**src/rtl/sig_hys_pkg.sv**
```systemverilog
// Shared defaults and helpers for the sig_hys_bank debouncer.
package sig_hys_pkg;

  localparam int unsigned DEF_NUM_CH      = 8;
  localparam int unsigned DEF_SYNC_STAGES = 3;
  localparam int unsigned DEF_CNT_W       = 16;
  localparam logic        DEF_RESET_VAL   = 1'b0;

  // Threshold arguments are carried at 32 bits, so CNT_W may be at most 32.
  localparam int unsigned MAX_CNT_W       = 32;

  // A threshold of zero behaves like one: the change needs at least one
  // full cycle of persistence.
  function automatic logic [MAX_CNT_W-1:0] clamp_min1(input logic [MAX_CNT_W-1:0] x);
    return (x == '0) ? MAX_CNT_W'(1) : x;
  endfunction

endpackage

```
**src/rtl/sig_hys_ch.sv**
```systemverilog
// One debounce channel: input synchroniser, persistence counter, filtered
// level and rise/fall pulse flops.
module sig_hys_ch
  import sig_hys_pkg::*;
#(
  parameter int unsigned SYNC_STAGES = DEF_SYNC_STAGES,
  parameter int unsigned CNT_W       = DEF_CNT_W,
  parameter logic        RESET_VAL   = DEF_RESET_VAL
) (
  input  logic             clk,
  input  logic             reset_b,
  input  logic             enable_i,
  input  logic [CNT_W-1:0] on_cnt_i,
  input  logic [CNT_W-1:0] off_cnt_i,
  input  logic             dir_i,
  output logic             fil_o,
  output logic             rise_o,
  output logic             fall_o
);

  logic [SYNC_STAGES-1:0] sync_q;
  logic [CNT_W-1:0]       cnt_q, cnt_d;
  logic                   fil_q, fil_d;
  logic                   rise_q, rise_d;
  logic                   fall_q, fall_d;

  logic                   s;
  logic [MAX_CNT_W-1:0]   thr;
  logic [CNT_W:0]         cnt_inc;
  logic                   reached;

  // Synchroniser: plain shift register, last stage is the sampled level.
  always_ff @(posedge clk or negedge reset_b) begin
    if (!reset_b) sync_q <= {SYNC_STAGES{RESET_VAL}};
    else          sync_q <= {sync_q[SYNC_STAGES-2:0], dir_i};
  end

  // Threshold selection and persistence-count next-state logic.
  always_comb begin
    s       = sync_q[SYNC_STAGES-1];
    thr     = fil_q ? clamp_min1(MAX_CNT_W'(off_cnt_i))
                    : clamp_min1(MAX_CNT_W'(on_cnt_i));
    // One extra bit so the all-ones threshold is reachable without wrap.
    cnt_inc = {1'b0, cnt_q} + (CNT_W+1)'(1);
    // Compared with >= so a threshold lowered mid-count fires at once.
    reached = ((MAX_CNT_W+1)'(cnt_inc) >= {1'b0, thr});
    cnt_d   = '0;
    fil_d   = fil_q;
    rise_d  = 1'b0;
    fall_d  = 1'b0;
    if (enable_i && (s != fil_q)) begin
      if (reached) begin
        fil_d  = s;
        rise_d = s;
        fall_d = ~s;
      end else begin
        cnt_d  = cnt_inc[CNT_W-1:0];
      end
    end
  end

  // Counter, filtered level and pulse registers.
  always_ff @(posedge clk or negedge reset_b) begin
    if (!reset_b) begin
      cnt_q  <= '0;
      fil_q  <= RESET_VAL;
      rise_q <= 1'b0;
      fall_q <= 1'b0;
    end else begin
      cnt_q  <= cnt_d;
      fil_q  <= fil_d;
      rise_q <= rise_d;
      fall_q <= fall_d;
    end
  end

  assign fil_o  = fil_q;
  assign rise_o = rise_q;
  assign fall_o = fall_q;

endmodule

```
**src/rtl/sig_hys_bank.sv**
```systemverilog
// Multi-channel debouncer with independent rise/fall hysteresis and
// one-cycle change pulses; one sig_hys_ch per channel.
module sig_hys_bank
  import sig_hys_pkg::*;
#(
  parameter int unsigned NUM_CH      = DEF_NUM_CH,
  parameter int unsigned SYNC_STAGES = DEF_SYNC_STAGES,
  parameter int unsigned CNT_W       = DEF_CNT_W,
  parameter logic        RESET_VAL   = DEF_RESET_VAL
) (
  input  logic              clk,
  input  logic              reset_b,
  input  logic              enable,
  input  logic [CNT_W-1:0]  on_cnt,
  input  logic [CNT_W-1:0]  off_cnt,
  input  logic [NUM_CH-1:0] dir_sig,
  output logic [NUM_CH-1:0] fil_sig,
  output logic [NUM_CH-1:0] rise_pls,
  output logic [NUM_CH-1:0] fall_pls,
  output logic              changed
);

  for (genvar g = 0; g < NUM_CH; g++) begin : g_ch
    sig_hys_ch #(
      .SYNC_STAGES (SYNC_STAGES),
      .CNT_W       (CNT_W),
      .RESET_VAL   (RESET_VAL)
    ) u_ch (
      .clk       (clk),
      .reset_b   (reset_b),
      .enable_i  (enable),
      .on_cnt_i  (on_cnt),
      .off_cnt_i (off_cnt),
      .dir_i     (dir_sig[g]),
      .fil_o     (fil_sig[g]),
      .rise_o    (rise_pls[g]),
      .fall_o    (fall_pls[g])
    );
  end

  // Any channel changing this cycle.
  always_comb begin
    changed = |(rise_pls | fall_pls);
  end

endmodule

```
**config.mk**
```make
export PLATFORM = asap7
export DESIGN_NAME = sig_hys_bank
export DESIGN_NICKNAME = d
export VERILOG_FILES = /design/src/rtl/sig_hys_pkg.sv /design/src/rtl/sig_hys_ch.sv /design/src/rtl/sig_hys_bank.sv
export SDC_FILE = /design/constraint.sdc
export NUM_CORES = 1
export LEC_CHECK = 0
export BUFFER_PORTS_ARGS = -buffer_cell BUFx2_ASAP7_75t_R
export CAP_MARGIN = 10
export CORE_ASPECT_RATIO = 0.6
export CORE_MARGIN = 3
export CORE_UTILIZATION = 50
export CORNER = WC
export CTS_CLUSTER_SIZE = 20
export DETAILED_ROUTE_END_ITERATION = 8
export GPL_TIMING_DRIVEN = 0
export HOLD_SLACK_MARGIN = 15.0
export PLACE_DENSITY = 0.7
export SLEW_MARGIN = 20
export SYNTH_ARGS = -nofsm -noshare
export SYNTH_HDL_FRONTEND = slang
export SYNTH_SLANG_ARGS = --single-unit
```
**constraint.sdc**
```tcl
# times in ps, capacitances in fF
create_clock -name clk -period 1100 [get_ports clk]
set_input_delay 55 -clock clk [delete_from_list [all_inputs] [get_ports clk]]
set_output_delay 55 -clock clk [all_outputs]
set_load 5 [all_outputs]
```
**asap7_excerpts/config.mk**
```make
# From asap7/config.mk (excerpt)
# A value set with ?= is a default, which the design's own settings replace.
export DONT_USE_CELLS          = *x1p*_ASAP7* *xp*_ASAP7*
export DONT_USE_CELLS          += SDF* ICG*
export IO_PLACER_H             ?= M4
export IO_PLACER_V             ?= M5
export MIN_ROUTING_LAYER       ?= M2
export MIN_CLK_ROUTING_LAYER   ?= M4
export MAX_ROUTING_LAYER       ?= M7
```
**asap7_excerpts/tech.lef**
```lef
# From asap7/lef/asap7_tech_1x_201209.lef (excerpt)
LAYER M1
  TYPE ROUTING ;
  DIRECTION VERTICAL ;
  PITCH 0.036 ;
  WIDTH 0.018 ;
END M1
LAYER M2
  TYPE ROUTING ;
  DIRECTION HORIZONTAL ;
  WIDTH 0.018 ;
  PITCH 0.045 0.036 ;
END M2
LAYER M3
  TYPE ROUTING ;
  DIRECTION VERTICAL ;
  PITCH 0.036 ;
  WIDTH 0.018 ;
END M3
LAYER M4
  TYPE ROUTING ;
  DIRECTION HORIZONTAL ;
  PITCH 0.048 ;
  WIDTH 0.024 ;
END M4
LAYER M5
  TYPE ROUTING ;
  DIRECTION VERTICAL ;
  PITCH 0.048 ;
  WIDTH 0.024 ;
END M5
LAYER M6
  TYPE ROUTING ;
  DIRECTION HORIZONTAL ;
  PITCH 0.064 ;
  WIDTH 0.032 ;
END M6
LAYER M7
  TYPE ROUTING ;
  DIRECTION VERTICAL ;
  PITCH 0.064 ;
  WIDTH 0.032 ;
  TYPE ROUTING ;
  DIRECTION VERTICAL ;
END M7
# From asap7/lef/asap7sc7p5t_28_R_1x_220121a.lef (excerpt)
SITE asap7sc7p5t
  CLASS CORE ;
  SIZE 0.054 BY 0.270 ;
END asap7sc7p5t
```
**asap7_excerpts/setRC.tcl**
```tcl
# From asap7/setRC.tcl (excerpt)
# kohm/um and fF/um, for estimates until the routed wires are extracted.
set_layer_rc -layer M2 -resistance 4.62311E-02 -capacitance 1.84542E-01
set_layer_rc -layer M3 -resistance 3.63251E-02 -capacitance 1.53955E-01
set_layer_rc -layer M4 -resistance 2.03083E-02 -capacitance 1.89434E-01
set_layer_rc -layer M5 -resistance 1.93005E-02 -capacitance 1.71593E-01
set_layer_rc -layer M6 -resistance 1.18619E-02 -capacitance 1.76146E-01
set_layer_rc -layer M7 -resistance 1.25311E-02 -capacitance 1.47030E-01
set_wire_rc -signal -resistance 3.23151E-02 -capacitance 1.73323E-01
set_wire_rc -clock -resistance 5.13971E-02 -capacitance 1.44549E-01
```
**asap7_excerpts/cells.lib**
```liberty
/* Excerpt of the cell library that the flow read, with its values unchanged. It holds, for a
   selection of cell families, the type with the most instances after synthesis (run 1). It also
   covers part of the worst setup path after synthesis (run 1). Delay tables are given for some arcs
   of that path. Of an arc's conditions, only those that set its delay on the path are kept. The
   other tables are samples, cut to their first index points. All files have the units and
   conditions of the first. Other cells, attributes and tables are omitted. */
/* asap7/lib/NLDM/asap7sc7p5t_AO_RVT_SS_nldm_211120.lib.gz */
library (asap7sc7p5t_AO_RVT_SS_nldm_211120) {
  delay_model : table_lookup;
  capacitive_load_unit (1,ff);
  leakage_power_unit : "1pW";
  time_unit : "1ps";
  voltage_unit : "1V";
  nom_temperature : 100;
  nom_voltage : 0.63;
  operating_conditions (PVT_0P63V_100C) {
    process : 1;
    temperature : 100;
    voltage : 0.63;
  }
  cell (AO21x1_ASAP7_75t_R) {
    area : 0.08748;
    leakage_power () {
      value : 1595.57;
    }
    pin (Y) {
      direction : output;
      function : "(A1 * A2) + (B)";
      max_capacitance : 46.08;
    }
    pin (A1) {
      direction : input;
      capacitance : 0.514506;
      rise_capacitance : 0.514506;
      fall_capacitance : 0.50706;
    }
    pin (A2) {
      direction : input;
      capacitance : 0.528252;
      rise_capacitance : 0.528014;
      fall_capacitance : 0.528252;
    }
    pin (B) {
      direction : input;
      capacitance : 0.529141;
      rise_capacitance : 0.525341;
      fall_capacitance : 0.529141;
    }
  }
}
/* asap7/lib/NLDM/asap7sc7p5t_INVBUF_RVT_SS_nldm_220122.lib.gz */
library (asap7sc7p5t_INVBUF_RVT_SS_nldm_211120) {
  cell (BUFx2_ASAP7_75t_R) {
    area : 0.0729;
    leakage_power () {
      value : 1885.9;
    }
    pin (Y) {
      direction : output;
      function : "A";
      max_capacitance : 92.16;
    }
    pin (A) {
      direction : input;
      capacitance : 0.5065;
      rise_capacitance : 0.5065;
      fall_capacitance : 0.506375;
    }
  }
  cell (INVx1_ASAP7_75t_R) {
    area : 0.04374;
    leakage_power () {
      value : 707.158;
    }
    pin (Y) {
      direction : output;
      function : "!A";
      max_capacitance : 46.08;
    }
    pin (A) {
      direction : input;
      capacitance : 0.578766;
      rise_capacitance : 0.578766;
      fall_capacitance : 0.578112;
    }
  }
}
/* asap7/lib/NLDM/asap7sc7p5t_OA_RVT_SS_nldm_211120.lib.gz */
library (asap7sc7p5t_OA_RVT_SS_nldm_211120) {
  lu_table_template (delay_template_7x7_x1) {
    variable_1 : input_net_transition;
    variable_2 : total_output_net_capacitance;
  }
  cell (OA211x2_ASAP7_75t_R) {
    area : 0.11664;
    pin (Y) {
      direction : output;
      function : "(A1 * B * C) + (A2 * B * C)";
      max_capacitance : 92.16;
      timing () {
        related_pin : "C";
        timing_sense : positive_unate;
        timing_type : combinational;
        when : "(A1 * A2 * B)";
        cell_fall (delay_template_7x7_x1) {
          index_1 ("5, 10, 20, 40, 80, 160, 320");
          index_2 ("1.44, 2.88, 5.76, 11.52, 23.04, 46.08, 92.16");
          values ( \
            "55.3076, 61.622, 71.4805, 87.7391, 116.997, 173.55, 285.534", \
            "56.8892, 63.1709, 73.0247, 89.2667, 118.586, 175.052, 287.016", \
            "60.2558, 66.5479, 76.3532, 92.6877, 122.004, 178.452, 290.452", \
            "67.6786, 73.9354, 83.786, 100.105, 129.462, 185.945, 297.911", \
            "82.7357, 88.9136, 98.7675, 115.105, 144.441, 200.895, 312.886", \
            "109.168, 115.834, 126.065, 142.508, 171.878, 228.248, 340.224", \
            "146.833, 154.321, 165.662, 183.218, 213.314, 269.73, 381.673" \
          );
        }
      }
    }
    pin (A1) {
      direction : input;
      capacitance : 0.452518;
      rise_capacitance : 0.450054;
      fall_capacitance : 0.452518;
    }
    pin (A2) {
      direction : input;
      capacitance : 0.481403;
      rise_capacitance : 0.481403;
      fall_capacitance : 0.480953;
    }
    pin (B) {
      direction : input;
      capacitance : 0.364942;
      rise_capacitance : 0.364942;
      fall_capacitance : 0.359935;
    }
    pin (C) {
      direction : input;
      capacitance : 0.375156;
      rise_capacitance : 0.375156;
      fall_capacitance : 0.368269;
    }
  }
}
/* asap7/lib/NLDM/asap7sc7p5t_SEQ_RVT_SS_nldm_220123.lib */
library (asap7sc7p5t_SEQ_RVT_SS_nldm_220123) {
  power_lut_template (passive_power_template_7x1) {
    variable_1 : input_transition_time;
  }
  cell (DFFASRHQNx1_ASAP7_75t_R) {
    area : 0.37908;
    leakage_power () {
      value : 4004.39;
    }
    pin (QN) {
      direction : output;
      function : "IQN";
      max_capacitance : 46.08;
    }
    pin (CLK) {
      direction : input;
      capacitance : 0.433982;
      rise_capacitance : 0.433982;
      fall_capacitance : 0.433396;
      internal_power () {
        when : "(!D * !RESETN * !SETN * !QN)";
        rise_power (passive_power_template_7x1) {
          index_1 ("5, 10");
          values ( \
            "0.212268, 0.210696" \
          );
        }
      }
    }
    pin (D) {
      direction : input;
      capacitance : 0.527811;
      rise_capacitance : 0.527811;
      fall_capacitance : 0.521693;
    }
    pin (RESETN) {
      direction : input;
      capacitance : 0.704025;
      rise_capacitance : 0.704025;
      fall_capacitance : 0.701066;
    }
    pin (SETN) {
      direction : input;
      capacitance : 1.02641;
      rise_capacitance : 1.02641;
      fall_capacitance : 1.0259;
    }
    ff (IQN,IQNN) {
      clear : "!SETN";
      clocked_on : "CLK";
      next_state : "!D";
      preset : "!RESETN";
    }
  }
}
/* asap7/lib/NLDM/asap7sc7p5t_SIMPLE_RVT_SS_nldm_211120.lib.gz */
library (asap7sc7p5t_SIMPLE_RVT_SS_nldm_211120) {
  lu_table_template (delay_template_7x7_x1) {
    variable_1 : input_net_transition;
    variable_2 : total_output_net_capacitance;
  }
  cell (AND2x2_ASAP7_75t_R) {
    area : 0.08748;
    leakage_power () {
      value : 2258.46;
    }
    pin (Y) {
      direction : output;
      function : "(A * B)";
      max_capacitance : 92.16;
    }
    pin (A) {
      direction : input;
      capacitance : 0.447496;
      rise_capacitance : 0.447496;
      fall_capacitance : 0.437154;
    }
    pin (B) {
      direction : input;
      capacitance : 0.490388;
      rise_capacitance : 0.489888;
      fall_capacitance : 0.490388;
    }
  }
  cell (AND3x1_ASAP7_75t_R) {
    area : 0.08748;
    pin (Y) {
      direction : output;
      function : "(A * B * C)";
      max_capacitance : 46.08;
      timing () {
        related_pin : "A";
        timing_sense : positive_unate;
        timing_type : combinational;
        cell_fall (delay_template_7x7_x1) {
          index_1 ("5, 10, 20, 40, 80, 160, 320");
          index_2 ("0.72, 1.44, 2.88, 5.76, 11.52, 23.04, 46.08");
          values ( \
            "20.3433, 24.3182, 31.5829, 45.6314, 73.5266, 129.198, 240.483", \
            "22.1466, 26.0418, 33.3103, 47.3759, 75.2738, 130.938, 242.223", \
            "25.5733, 29.5653, 36.8528, 50.918, 78.8124, 134.488, 245.773", \
            "31.5268, 35.6471, 42.928, 56.9762, 84.9954, 140.314, 251.56", \
            "39.0155, 43.3676, 50.9563, 65.2074, 92.8051, 148.729, 260.008", \
            "48.3919, 53.1003, 61.0556, 75.4453, 103.541, 159.415, 270.581", \
            "59.8164, 65.1734, 73.7563, 88.4899, 116.659, 172.32, 283.826" \
          );
        }
      }
    }
    pin (A) {
      direction : input;
      capacitance : 0.548668;
      rise_capacitance : 0.547046;
      fall_capacitance : 0.548668;
    }
    pin (B) {
      direction : input;
      capacitance : 0.511133;
      rise_capacitance : 0.511133;
      fall_capacitance : 0.501984;
    }
    pin (C) {
      direction : input;
      capacitance : 0.510343;
      rise_capacitance : 0.510343;
      fall_capacitance : 0.499426;
    }
  }
  cell (FAx1_ASAP7_75t_R) {
    area : 0.20412;
    pin (CON) {
      direction : output;
      function : "(!A * !B) + (!A * !CI) + (!B * !CI)";
      max_capacitance : 46.08;
    }
    pin (SN) {
      direction : output;
      function : "(A * B * !CI) + (A * !B * CI) + (!A * B * CI) + (!A * !B * !CI)";
      max_capacitance : 46.08;
      timing () {
        related_pin : "B";
        timing_sense : positive_unate;
        timing_type : combinational;
        when : "(!A * CI)";
        cell_fall (delay_template_7x7_x1) {
          index_1 ("5, 10, 20, 40, 80, 160, 320");
          index_2 ("0.72, 1.44, 2.88, 5.76, 11.52, 23.04, 46.08");
          values ( \
            "57.3123, 79.5504, 123.32, 209.957, 382.737, 727.848, 1418.03", \
            "58.4561, 80.6763, 124.602, 211.259, 384.191, 729.299, 1419.63", \
            "60.97, 83.3713, 127.635, 214.255, 387.315, 732.268, 1422.88", \
            "66.6418, 88.9363, 132.965, 219.798, 393.174, 738.151, 1428.76", \
            "78.6443, 101.412, 144.826, 231.718, 404.609, 749.74, 1440.49", \
            "96.4144, 122.663, 169.434, 256.443, 428.542, 773.659, 1464.17", \
            "120.311, 151.964, 208.326, 304.135, 478.833, 822.268, 1512.29" \
          );
        }
      }
    }
    pin (A) {
      direction : input;
      capacitance : 1.68142;
      rise_capacitance : 1.68142;
      fall_capacitance : 1.67812;
    }
    pin (B) {
      direction : input;
      capacitance : 1.83977;
      rise_capacitance : 1.83875;
      fall_capacitance : 1.83977;
    }
    pin (CI) {
      direction : input;
      capacitance : 1.3961;
      rise_capacitance : 1.3915;
      fall_capacitance : 1.3961;
    }
  }
}
```
# Yosys cells after proc, flatten, opt, wreduce, memory -nomap -nowiden
# Cells that the tools add are included.
# W data, S select, Z words.
# word_totals
reg_bits	176
wordCells	150
# op_classes
eq_ne	8
bitwise_logic	9
addsub	8
n_mux	58
n_reduce_logical	19
n_lt_le_gt_ge	8
# op_table
op	count
$mux W16	20
$ge A17 B32 Y1	8
$mux W32	6
$add A16 B1 Y17 const B	8
$logic_not A16 Y1	2
$mux W1	32
$reduce_and A2 Y1	8
$logic_and A1 B1 Y1	8
$ne A1 B1 Y1	8
$not A1 Y1	8
$or A8 B8 Y8	1
$reduce_or A8 Y1	1

# Longest topological paths before layout
# Gate-level depths: netlist (run 1).
# depth
depth_word	6
ltp_mapped	17
ltp_nobuf	13

# Hierarchy
# A second synthesis (run 1) with hierarchy kept.
# hier_totals
hier_cells	1756
hier_area_um2	233.819
# modules_own_cells
mod	cells_each	n_inst	area_each_um2
sig_hys_ch (g_ch[1].u_ch ...)	219	7	29.175
sig_hys_ch (g_ch[0].u_ch)	218	1	29.087
sig_hys_bank	5	1	0.510

# Least setup slack after synthesis (run 1)
# OpenSTA, ideal clock, no wires.
# synth_timing
path_kind	register to register
from	register g_ch[2].u_ch.cnt_q[0]
to	register g_ch[2].u_ch.fil_q
setup_time_ps	35.9
slack_ps	73.0
t_required_ps	1064.1
stages_incl_launch_ff	18
period_less_slack_ps	1027.0
arrival_time_ps	991.1
cell_sequence	DFFASRHQNx1 -> OR5x1 -> BUFx3 -> OR2x2 -> BUFx3 -> OR3x1 -> OR2x2 -> BUFx2 -> FAx1 -> AND3x1 -> OA211x2 -> OR4x1 -> OR5x1 -> AND5x1 -> OA211x2 -> OA21x2 -> BUFx3 -> NOR2x1
# synth_between
elab_chain_len	3
# synth_rtl
element	line_no	rtl
start: declaration	sig_hys_ch.sv:22	logic [CNT_W-1:0] cnt_q, cnt_d;
start signal: assignment	sig_hys_ch.sv:70	cnt_q <= cnt_d;
$add A16 B1 Y17	sig_hys_ch.sv:44	cnt_inc = {1'b0, cnt_q} + (CNT_W+1)'(1);
$ge A17 B32 Y1	sig_hys_ch.sv:46	reached = ((MAX_CNT_W+1)'(cnt_inc) >= {1'b0, thr});
$reduce_and A2 Y1 (no line)	--	
end signal: assignment	sig_hys_ch.sv:71	fil_q <= fil_d;
end: declaration	sig_hys_ch.sv:23	logic fil_q, fil_d;
# No other way between the ends.
# A chain may end at the register's enable or synchronous reset.

# Worst setup path after layout (run 1)
# layout_timing
from	register g_ch[2].u_ch.cnt_q[0]
to	register g_ch[2].u_ch.cnt_q[15]
# layout_between
elab_chain_len	4
# layout_rtl
element	line_no	rtl
$add A16 B1 Y17 *	sig_hys_ch.sv:44	
$ge A17 B32 Y1	sig_hys_ch.sv:46	
$mux W16 *	sig_hys_ch.sv:52	if (reached) begin
$mux W16 *	sig_hys_ch.sv:51	if (enable_i && (s != fil_q)) begin
net g_ch[2].u_ch.cnt_d[15]	sig_hys_ch.sv:22	
# Mark *: on every way through the listed nets, which the timed path passes. The rest lies on a longest branch.

# The excerpt's cells in the synthesized netlist (run 1)
# synth_cells_by_type
cell_type	count	area_um2
DFFASRHQNx1	176	66.718
AND2x2	164	14.347
INVx1	128	5.599
AO21x1	113	9.885
BUFx2	110	8.019
AND3x1	74	6.474
OA211x2	49	5.715
FAx1	1	0.204
types not in the excerpt (34)	860	101.550
total	1675	218.510

# Cell delays on the worst setup path before layout (run 1)
# OpenSTA, ideal clock, no wires.
# synth_path_start
path_kind	register to register
launch_clk_at_ps	0.0
# synth_arcs
cell_type	arc	edge_in_out	in_slew_ps	fanout	output_load_fF	arc_delay_ps
DFFASRHQNx1	CLK->QN	rise->fall	0.0	7	4.26	111.9
OR5x1	E->Y	fall->fall	73.0	1	0.59	79.8
BUFx3	A->Y	fall->fall	24.9	6	4.99	39.3
OR2x2	B->Y	fall->fall	24.1	1	0.59	37.0
BUFx3	A->Y	fall->fall	13.6	10	5.79	36.8
OR3x1	B->Y	fall->fall	26.5	2	1.26	51.2
OR2x2	B->Y	fall->fall	25.5	1	0.51	37.1
BUFx2	A->Y	fall->fall	13.7	2	2.73	34.9
FAx1	B->SN	fall->fall	21.1	6	3.05	132.9
AND3x1	A->Y	fall->fall	102.5	2	0.88	42.7
OA211x2	C->Y	fall->fall	17.0	1	0.51	55.2
OR4x1	C->Y	fall->fall	19.7	1	0.47	56.5
OR5x1	E->Y	fall->fall	19.8	5	2.65	90.2
AND5x1	B->Y	fall->fall	46.6	1	0.37	42.4
OA211x2	C->Y	fall->fall	10.9	3	2.24	60.7
OA21x2	A2->Y	fall->fall	28.6	1	0.59	39.8
BUFx3	A->Y	fall->fall	13.8	2	1.46	27.9
NOR2x1	A->Y	fall->rise	12.7	1	0.53	15.1
# synth_path_end
arrival_time_ps	991.1
t_required_ps	1064.1
slack_ps	73.0

==> results of run 1 <==
## logic make-up (layout without fill, tap and decap cells)
| family | after synthesis | count (layout) |
|---|---|---|
| AOI/OAI and AO/OA | 408 | 408 |
| xor gates and xnor gates | 126 | 126 |
| adders and majority gates | 25 | 25 |
| buffers and inverters | 245 | 369 |
| DFF | 176 | 176 |
| other | 1 | 176 |
| and+or+nand+nor | 694 | 694 |
## flip-flops by register name, summed over array words and instances, names as in the netlist
register and flops:
g_ch.u_ch.cnt_q 128, g_ch.u_ch.sync_q 24, g_ch.u_ch.fall_o 8, g_ch.u_ch.rise_o 8, g_ch.u_ch.fil_o 8
## worst max path at each step
| stage | startpoint | slack (ps) | end | cells past startpoint |
|---|---|---|---|---|
| floorplan | g_ch[2].u_ch.cnt_q[0] | 73 | g_ch[2].u_ch.fil_o | 17 |
| global placement | g_ch[2].u_ch.cnt_q[0] | -2 | g_ch[2].u_ch.cnt_q[15] | 15 |
| detailed placement | g_ch[2].u_ch.cnt_q[0] | -5 | g_ch[2].u_ch.cnt_q[9] | 15 |
| CTS | g_ch[2].u_ch.cnt_q[0] | 48 | g_ch[2].u_ch.cnt_q[15] | 16 |
| global route | g_ch[2].u_ch.cnt_q[0] | 0.4 | g_ch[2].u_ch.cnt_q[15] | 16 |
| finish | g_ch[2].u_ch.cnt_q[0] | 26 | g_ch[2].u_ch.cnt_q[15] | 16 |
## cell usage in the layout (no fill, tap or decap), types with 33 or more instances in the layout
cell type	count
OA211x2	49
AND2x2	164
OAI21x1	44
DFFASRHQNx1	176
NOR2x1	47
NAND2x1	107
BUFx2	197
OR4x1	47
AND4x1	45
OR2x2	49
INVx1	128
OR3x1	83
OA21x2	91
XNOR2x2	67
NOR3x1	33
TIEHIx1	176
AO21x1	113
XOR2x2	59
AND3x1	74
## repair_timing
action	4_1_cts	5_1_grt
hold buffers	36	0
endpoints found under the hold margin	186	0
setup endpoints to repair	11	0
setup buffers	2	0
## worst reg2reg max path, delay by kind of cell (launching register included)
family | cells | stage delay [ps]
AND/OR/NAND/NOR | 8 | 464
buffers and inverters | 5 | 233
adder cells (fa/ha/maj) | 1 | 77
flip-flops | 1 | 128
AO/OA/AOI/OAI | 2 | 134
## where the power goes
group	leakage, nW	switching, mW	internal, mW
Sequential	339	0.00259	0.0897
Combinational	2250	0.0363	0.0289
Clock	147	0.0747	0.0898
## through the flow
step / TNS, ps / area [µm²] / total power [mW] / util / hold slack (ps)
after floorplan: 0 / 226 / 0.144 / - / 26.8
after global placement: -8.66 / 234 / 0.157 / 0.546 / 61.9
final: 0 / 247 / 0.325 / 0.575 / 17.8
after detailed placement: -30.0 / 236 / 0.159 / 0.549 / 62.1
after CTS: 0 / 247 / 0.325 / 0.575 / 18.3
after global routing: 0 / 247 / 0.335 / 0.575 / 15.4
## layout make-up
class                   instances  area, µm²  area share
flip-flops and latches        176       66.7       0.270
tie cells                     176       7.70      0.0312
clock inverters                15       2.97      0.0121
well taps                     148       4.32      0.0175
multi-input cells            1253        138       0.557
clock buffers                  17       5.31      0.0215
repair buffers                 92       7.92      0.0321
inverters                     128       5.60      0.0227
plain buffers                 117       8.63      0.0350
## layer usage
layer | global-route usage | vias to the layer above
M7 | 0 | -
M4 | 0.0282 | 142
M3 | 0.164 | 1324
M5 | 0.0206 | 6
M2 | 0.238 | 9757
M6 | 0 | 0
M1 | - | 6280
==> impl_metrics.json, run 1 <==
{
  "avgSynthCellArea_um2": 0.130,
  "final.setup.worst_slack_ps": 26.1,
  "crit_top_cell": "BUFx3",
  "cts.sinks": 176,
  "peakVddDrop_v": 0.00131,
  "synthXorXnorAreaFrac": 0.0925,
  "relSlewSlack": 0.497,
  "hold_viol": 0,
  "fillers": 2259,
  "crit_chain": "OR5x1 -> BUFx3 -> OR2x2 -> BUFx3 -> OR3x1 -> OR2x2 -> BUFx2 -> FAx1 -> BUFx3 -> AND3x1 -> OA211x2 -> OR4x1 -> OR5x1 -> AOI221x1 -> BUFx2 -> AND4x1",
  "worstMarginPinSlew_ps": 161,
  "yosys_warnings": 1,
  "fp.coreArea_um2": 429,
  "status": "finished, final reports clean",
  "maxSlewViolCount": 0,
  "root_buffer": "BUFx8",
  "cp_max_fo": 10,
  "synth_compound_area_frac": 0.219,
  "clk_pin_slew_ps": 22,
  "die_h_um": 22.2,
  "crit_required_ps": 1182,
  "cts_tree": "built",
  "synth.area.top_cells": "DFFASRHQNx1, AND2x2, XNOR2x2, AO21x1, XOR2x2",
  "grt-ovfl-total": 0,
  "synthCells": 1675,
  "yosys-top-cells-count": "DFFASRHQNx1, AND2x2, INVx1, AO21x1, BUFx2",
  "finalSetupViolCount": 0,
  "drcViolationCount": 0,
  "rows": 59,
  "power_density_mw_per_mm2": 1320,
  "cpPeakStageDelay_ps": 128,
  "yosysTopAreaCell": "DFFASRHQNx1",
  "antenna_left": 0,
  "wl_per_cell_um": 2.69,
  "grt_usage": 0.0920,
  "clock.fmax_ghz": 0.931,
  "final_layout_size_suffix_gt1_frac": 0.400,
  "post-dp-hpwl_mm": 4.27,
  "grt_pass1_wl_mm": 8.47,
  "die_w_um": 33.0,
  "diodes": 0,
  "cp_top_family": "simple AND/OR/NAND/NOR gates",
  "ctsResizeCount": 0,
  "maxCapViolCount": 0,
  "wl_mm": 5.71,
  "post-place-ws_ps": -5.03,
  "clock_latency_ps": 122,
  "synth_cell_types": 42,
  "synthSimpleGateAreaFrac": 0.302,
  "wl_m3_mm": 2.50,
  "wirelength_m2_mm": 2.23,
  "synth_area_um2": 219,
  "rr_worst_depth": 16,
  "layout.nets": 2005,
  "synth.most_common_cell": "DFFASRHQNx1",
  "reg2reg_to": "g_ch[2].u_ch.cnt_q[15]",
  "crit_buf_inv": 5,
  "postSynth.asyncResetShare": 1.00,
  "reg2reg_from": "g_ch[2].u_ch.cnt_q[0]",
  "vias_per_cell": 8.25,
  "min_path_type": "input port to asynchronous set/reset pin",
  "via_count": 17500,
  "drt_iter0_markers": 386,
  "dieArea_um2": 732,
  "pin_count": 68,
  "ys_seq_elements": 176,
  "cts_buffers": 17,
  "dr_wl_m4_um": 805,
  "rsz0062_at_grt": "no",
  "clk_path_buf_depth": 2,
  "grt_pass1_vias": 14800,
  "min_period_over_period": 0.976,
  "crit_type": "flop to flop",
  "placedCellCount": 2052,
  "p_leak_nw": 2740,
  "final_cells": 2122,
  "top_layer": "M6",
  "worstPathArrival_ps": 1156,
  "syn2layout_area_growth_pct": 12.9,
  "synth_comb_area_leader": "simple AND/OR/NAND/NOR gates",
  "grt_start_max_net_pins": 60,
  "synth-main-ff-cell": "DFFASRHQNx1",
  "r2r_slack_ps": 26,
  "synth_top_area_share": 0.305,
  "fin_crit_ps": 1074,
  "initial_utilization": 0.509,
  "seq_area_frac_synth": 0.305,
  "slowest_stage": "DFFASRHQNx1",
  "routabilityCongestion": 0.573,
  "cp-start-kind": "flop",
  "firstDrtPassIters": 6,
  "synthAdderAreaFrac": 0.0153,
  "ctsHtreeMaxLevel": 4,
  "port_buffers": 51,
  "clock_skew_ps": 13.9,
  "end_kind": "flop"
}
(Power assumes the default switching activity.)
==> run 2, diff against run 1 <==
Settings changed: CELL_PAD_IN_SITES_DETAIL_PLACEMENT set to 1, CELL_PAD_IN_SITES_GLOBAL_PLACEMENT set to 2, CORE_UTILIZATION 50 to 43, PLACE_DENSITY 0.7 to 0.84, SYNTH_HIERARCHICAL set to 1, SYNTH_MINIMUM_KEEP_SIZE set to 0.
==> impl_metrics.json, run 2 <==
{
  "status": "finished, final reports clean",
  "finalSetupViolCount": 0,
  "grt_pass1_wl_mm": 9.98,
  "final_cell_mix": "DFFASRHQNx1, TIEHIx1, AND2x2",
  "root_buffer": "BUFx8",
  "ctsResizeCount": 0,
  "wirelength_m2_mm": 2.84,
  "dr_wl_m4_um": 714,
  "clk_pin_slew_ps": 22,
  "fillers": 3564,
  "reg_top3": "g_ch.u_ch/cnt_q (128), g_ch.u_ch/sync_q (24)",
  "clk_path_buf_depth": 2,
  "port_buffers": 67,
  "end_kind": "flop",
  "cp_max_fo": 10,
  "wl_per_cell_um": 3.07,
  "drcViolationCount": 0,
  "wl_mm": 6.85,
  "firstDrtPassIters": 4,
  "yosys-top-cells-count": "DFFASRHQNx1, AND2x2, AO21x1, INVx1, NAND2x1",
  "grt_usage": 0.0922,
  "synth_top_area_share": 0.285,
  "crit_type": "flop to flop",
  "final_util": 0.490,
  "ctsHtreeMaxLevel": 4,
  "maxSlewViolCount": 0,
  "clock_skew_ps": 10.1,
  "synth_area_um2": 234,
  "hold_viol": 0,
  "largest_reg_flops": 128,
  "synthCells": 1756,
  "yosys_warnings": 40,
  "cts_buffers": 17,
  "relSlewSlack": 0.360,
  "pin_count": 68,
  "setup_tns_ps": 0,
  "initial_utilization": 0.436,
  "cts.sinks": 176,
  "fp.coreArea_um2": 536,
  "clock_latency_ps": 120,
  "worstPathArrival_ps": 815,
  "via_count": 18900,
  "grt-ovfl-total": 0,
  "wl_m3_mm": 3.12,
  "diodes": 0,
  "syn2layout_area_growth_pct": 12.2,
  "seq_area_frac_synth": 0.285,
  "fin_crit_ps": 732,
  "synth.most_common_cell": "DFFASRHQNx1",
  "final_layout_size_suffix_gt1_frac": 0.426,
  "p_leak_nw": 3070,
  "synth_cell_types": 49,
  "min_path_type": "input port to asynchronous set/reset pin",
  "clock.fmax_ghz": 1.37,
  "synth-main-ff-cell": "DFFASRHQNx1",
  "grt_pass1_vias": 16600,
  "cp-start-kind": "flop",
  "postSynth.asyncResetShare": 1.00,
  "rsz0062_at_grt": "no",
  "avgSynthCellArea_um2": 0.133,
  "ys_seq_elements": 176,
  "cts_tree": "built",
  "grt_start_max_net_pins": 48,
  "routabilityCongestion": 0.558,
  "worstMarginPinSlew_ps": 205,
  "dieArea_um2": 869,
  "drt_iter0_markers": 452,
  "die_w_um": 36.1,
  "rows": 66,
  "vias_per_cell": 8.47,
  "layout.nets": 2093,
  "largest_register": "g_ch.u_ch/cnt_q",
  "die_h_um": 24.1,
  "post-dp-hpwl_mm": 4.71,
  "maxCapViolCount": 0,
  "power_density_mw_per_mm2": 1220,
  "yosysTopAreaCell": "DFFASRHQNx1",
  "antenna_left": 0,
  "crit_required_ps": 1183,
  "peakVddDrop_v": 0.00109,
  "min_period_over_period": 0.666,
  "synth.area.top_cells": "DFFASRHQNx1, AND2x2, AO21x1, XNOR2x2, NAND2x1"
}
-- run 2: cell count changes in the layout (fill, tap and decap cells not counted), moves of 26 or more --
cell / change
AND3x2: +47
AND4x1: -38
AND4x2: +35
AO21x1: +45
AOI21x1: +26
BUFx2: -61
BUFx6f: +44
NOR3x1: -29
OA21x2: -67
-- run 2: cell type report --
type,instances,area (µm²),area share
Multi-Input combinational cell,1355,151,0.575
Sequential cell,176,66.7,0.254
Buffer,82,9.74,0.0371
Timing Repair Buffer,107,9.24,0.0352
Tie cell,176,7.70,0.0293
Clock buffer,22,6.04,0.0230
Inverter,135,6.01,0.0229
Tap cell,166,4.84,0.0184
Clock inverter,10,1.12,0.00428
-- run 2: repair_timing --
item / 4_1_cts / 5_1_grt
hold buffers: 36 / 0
setup buffers: 0 / 0
hold endpoints to repair: 103 / 0
setup endpoints to repair: 0 / 0
-- run 2: logic make-up after synthesis --
group	count (synthesis)	share of synthesized area
xor+xnor	135	0.0927
other cells	8	0.00150
buf+inv	217	0.0673
flops	176	0.285
fa+ha+maj	16	0.00898
compound gates	438	0.227
simple gates	766	0.318
-- run 2: power breakdown --
part	leakage (nW)	total, mW	internal [mW]	switching (mW)
Clock	145	0.165	0.0950	0.0693
Sequential	336	0.0901	0.0883	0.00147
Combinational	2580	0.0657	0.0269	0.0362
-- run 2: worst paths after layout --
| kind | start | endpoint | slack (ps) | cells after the start |
|---|---|---|---|---|
| max | g_ch[0].u_ch/cnt_q[0] | g_ch[0].u_ch/cnt_q[3] | 368 | 11 |
| min | reset_b | g_ch[3].u_ch/cnt_q[8] | 37 | 5 |
| max reg2reg | g_ch[0].u_ch/cnt_q[0] | g_ch[0].u_ch/cnt_q[3] | 368 | 11 |
| min reg2reg | g_ch[1].u_ch/sync_q[1] | g_ch[1].u_ch/sync_q[2] | 59 | 1 |
| max in group asynchronous | reset_b | g_ch[0].u_ch/cnt_q[12] | 853 | 7 |
| min in group clk | dir_sig[0] | g_ch[0].u_ch/sync_q[0] | 40 | 5 |
-- run 2: routing by layer --
layer | share of wire | track usage | vias up
M7 | 0.00058 | 0.000384 | -
M2 | 0.41 | 0.229 | 10900
M5 | 0.025 | 0.0170 | 4
M1 | - | - | 6667
M6 | 0.00015 | 0.0000696 | 4
M4 | 0.10 | 0.0299 | 142
M3 | 0.46 | 0.173 | 1167
-- run 2: stage by stage --
step / cells / worst slack, ps / power, mW / instance area [µm²] / hold WS [ps]
3_3_place_gp: 2157 / 383 / 0.153 / 251 / 61.8
2_1_floorplan: 1924 / 430 / 0.134 / 241 / 26.8
4_1_cts: 2229 / 374 / 0.321 / 262 / 30.0
3_5_place_dp: 2161 / 383 / 0.155 / 253 / 56.8
6_report: 2229 / 368 / 0.320 / 262 / 36.7
5_1_grt: 2229 / 350 / 0.329 / 262 / 31.4
-- run 2: worst max-delay path: stages (launching register included) --
cell and delay, ps:
DFFASRHQNx1 126, OR5x1 87, BUFx6f 37, OR4x1 72, XOR2x2 72, XNOR2x1 40
AOI211x1 19, OA211x2 67, NOR3x1 27, OA211x2 68, BUFx12f 43, AND2x4 29
==> run 3, diff against run 2 <==
Settings changed: ABC_AREA set to 1, CORE_UTILIZATION 43 to 38, PLACE_DENSITY 0.84 to 0.81.
Clock period 1100 ps to 630 ps, I/O delays scaled along.
==> impl_metrics.json, run 3 <==
{
  "status": "finished with violations",
  "violations": "setup timing",
  "cp_max_fo": 8,
  "antenna_left": 0,
  "grt_pass1_vias": 19200,
  "die_w_um": 40.6,
  "die_h_um": 26.8,
  "clock_latency_ps": 127,
  "endpoint": "g_ch[0].u_ch/cnt_q[4]",
  "wl_per_cell_um": 2.53,
  "layout_commonest_cell": "INVx1",
  "worstPathArrival_ps": 740,
  "grt_start_max_net_pins": 50,
  "via_count": 20800,
  "r2r_slack_ps": -20,
  "yosys-top-cells-count": "INVx1, NAND2x1, NOR2x1, AOI21x1, OAI21x1",
  "synth.most_common_cell": "INVx1",
  "root_buffer": "BUFx8",
  "rr_worst_depth": 15,
  "drt_iter0_markers": 306,
  "cts_buffers": 17,
  "yosysTopAreaCell": "DFFASRHQNx1",
  "grt-ovfl-total": 0,
  "cts.sinks": 176,
  "ctsHtreeMaxLevel": 4,
  "end_kind": "flop",
  "relSlewSlack": 0.320,
  "min_path_type": "input port to asynchronous set/reset pin",
  "synthCells": 2289,
  "post-dp-hpwl_mm": 5.22,
  "maxCapViolCount": 0,
  "final_cell_area_um2": 317,
  "grt_pass1_wl_mm": 10.9,
  "largest_register": "g_ch.u_ch/cnt_q",
  "maxSlewViolCount": 0,
  "routabilityCongestion": 0.585,
  "ys_seq_elements": 176,
  "critPathLaunch": "g_ch[0].u_ch/cnt_q[2]",
  "final_cells": 2914,
  "clk_path_buf_depth": 2,
  "rsz0062_at_grt": "yes",
  "grt_usage": 0.0807,
  "reg2reg_from": "g_ch[0].u_ch/cnt_q[2]",
  "synth-main-ff-cell": "DFFASRHQNx1",
  "postSynth.asyncResetShare": 1.00,
  "wl_mm": 7.37,
  "drcViolationCount": 0,
  "layout.nets": 2753,
  "fillers": 4752,
  "hold_ws_ps": 36.9,
  "fp.coreArea_um2": 709,
  "final_layout_size_suffix_gt1_frac": 0.308,
  "crit_required_ps": 720,
  "fin_crit_ps": 650,
  "port_buffers": 67,
  "min_period_over_period": 1.03,
  "reg_top3": "g_ch.u_ch/cnt_q (128), g_ch.u_ch/sync_q (24)",
  "synth_area_um2": 273,
  "final_cell_mix": "INVx1, NAND2x1, NOR2x1",
  "clk_pin_slew_ps": 22,
  "largest_reg_flops": 128,
  "diodes": 0,
  "peakVddDrop_v": 0.00166,
  "finalPower_mw": 0.578,
  "seq_area_frac_synth": 0.244,
  "power_density_mw_per_mm2": 1830,
  "vias_per_cell": 7.12,
  "placedCellCount": 2719,
  "hold_viol": 0,
  "synth.area.top_cells": "DFFASRHQNx1, NAND2x1, NOR2x1, AOI21x1, OAI21x1",
  "cp-start-kind": "flop",
  "cts_tree": "built",
  "avgSynthCellArea_um2": 0.119,
  "final_util": 0.446,
  "post-place-ws_ps": -82.9,
  "p_leak_nw": 3660,
  "synth_top_area_share": 0.244,
  "multi_input_area_um2": 187,
  "worstMarginPinSlew_ps": 218,
  "dieArea_mm2": 0.00109,
  "reg2reg_to": "g_ch[0].u_ch/cnt_q[4]",
  "pin_count": 68,
  "firstDrtPassIters": 5,
  "finalSetupViolCount": 16,
  "clock_skew_ps": 13.9,
  "synth_cell_types": 33,
  "initial_utilization": 0.385,
  "seqCellArea_um2": 66.7,
  "crit_type": "flop to flop",
  "rows": 76,
  "clock.fmax_ghz": 1.54,
  "setup_tns_ps": -210,
  "yosys_warnings": 40,
  "place_area_um2": 293,
  "syn2layout_area_growth_pct": 15.8,
  "final.setup.worst_slack_ps": -20.1
}
==> run 3: cell types whose count changed after synthesis, moves of 42 or more <==
cell,change
AND3x2,-42
AND3x4,+63
AO21x1,-131
AOI21x1,+140
INVx1,+283
NAND2x1,+202
NAND3x1,+63
NOR2x1,+216
OA211x2,-63
OAI21x1,+129
OR2x2,-47
OR3x1,-83
OR4x1,-62
XNOR2x2,-68
==> run 3: cell families after synthesis <==
group,count (synthesis),share of synthesized area
buffers and inverters,459,0.0820
AO/OA/AOI/OAI,470,0.195
AND/OR/NAND/NOR,1070,0.416
XOR/XNOR,92,0.0544
flip-flops,176,0.244
adder cells (fa/ha/maj),14,0.00672
other,8,0.00128
==> run 3: worst min-delay path by stage <==
stage	startpoint	to	slack, ps
6_report	reset_b	g_ch[2].u_ch/cnt_q[7]	37
5_1_grt	dir_sig[7]	g_ch[7].u_ch/sync_q[0]	29
4_1_cts	dir_sig[3]	g_ch[3].u_ch/sync_q[0]	25
3_5_place_dp	dir_sig[1]	g_ch[1].u_ch/sync_q[0]	39
3_3_place_gp	dir_sig[0]	g_ch[0].u_ch/sync_q[0]	38
2_1_floorplan	reset_b	g_ch[0].u_ch/cnt_q[0]	3
==> run 3: layout make-up <==
cell class | instances | share of cell area
Timing Repair Buffer | 231 | 0.0599
Clock buffer | 17 | 0.0168
Tie cell | 176 | 0.0243
Inverter | 411 | 0.0574
Buffer | 48 | 0.0141
Sequential cell | 176 | 0.211
Clock inverter | 15 | 0.00732
Multi-Input combinational cell | 1649 | 0.592
Tap cell | 191 | 0.0176
==> run 3: worst max-delay path: stages (launching register included) <==
cell and delay (ps):
DFFASRHQNx1 109, NOR2x2 40, NAND2x2 31, NOR2x2 35
NAND2x2 53, BUFx6f 42, NAND3x1 25, NAND2x1 29
NOR2x1 28, NAND3x1 30, NOR2x1 33, AOI21x1 38
BUFx6f 36, NAND3x2 22, BUFx6f 45, NOR2x2 15
==> run 3: what timing repair did <==
item	4_1_cts	5_1_grt
pin swaps	24	41
endpoints found under the setup margin	133	129
setup buffers	49	66
cloned	1	4
endpoints found under the hold margin	149	0
gates resized for setup	30	34
hold buffers	44	0
==> run 3: where the power goes <==
| part | internal (mW) | switching (mW) |
|---|---|---|
| Combinational | 0.0470 | 0.0822 |
| Sequential | 0.154 | 0.00214 |
| Clock | 0.157 | 0.133 |
| Total | 0.357 | 0.217 |
==> run 3: layer usage <==
metal  global-route usage  vias to the layer above  wire length [µm]
M1                      -                     7830                 -
M2                  0.195                    11900              3100
M3                  0.158                      888              3480
M4                 0.0179                      157               577
M5                 0.0198                        0               212
M6                      0                        0                 0
M7                      0                        -                 0
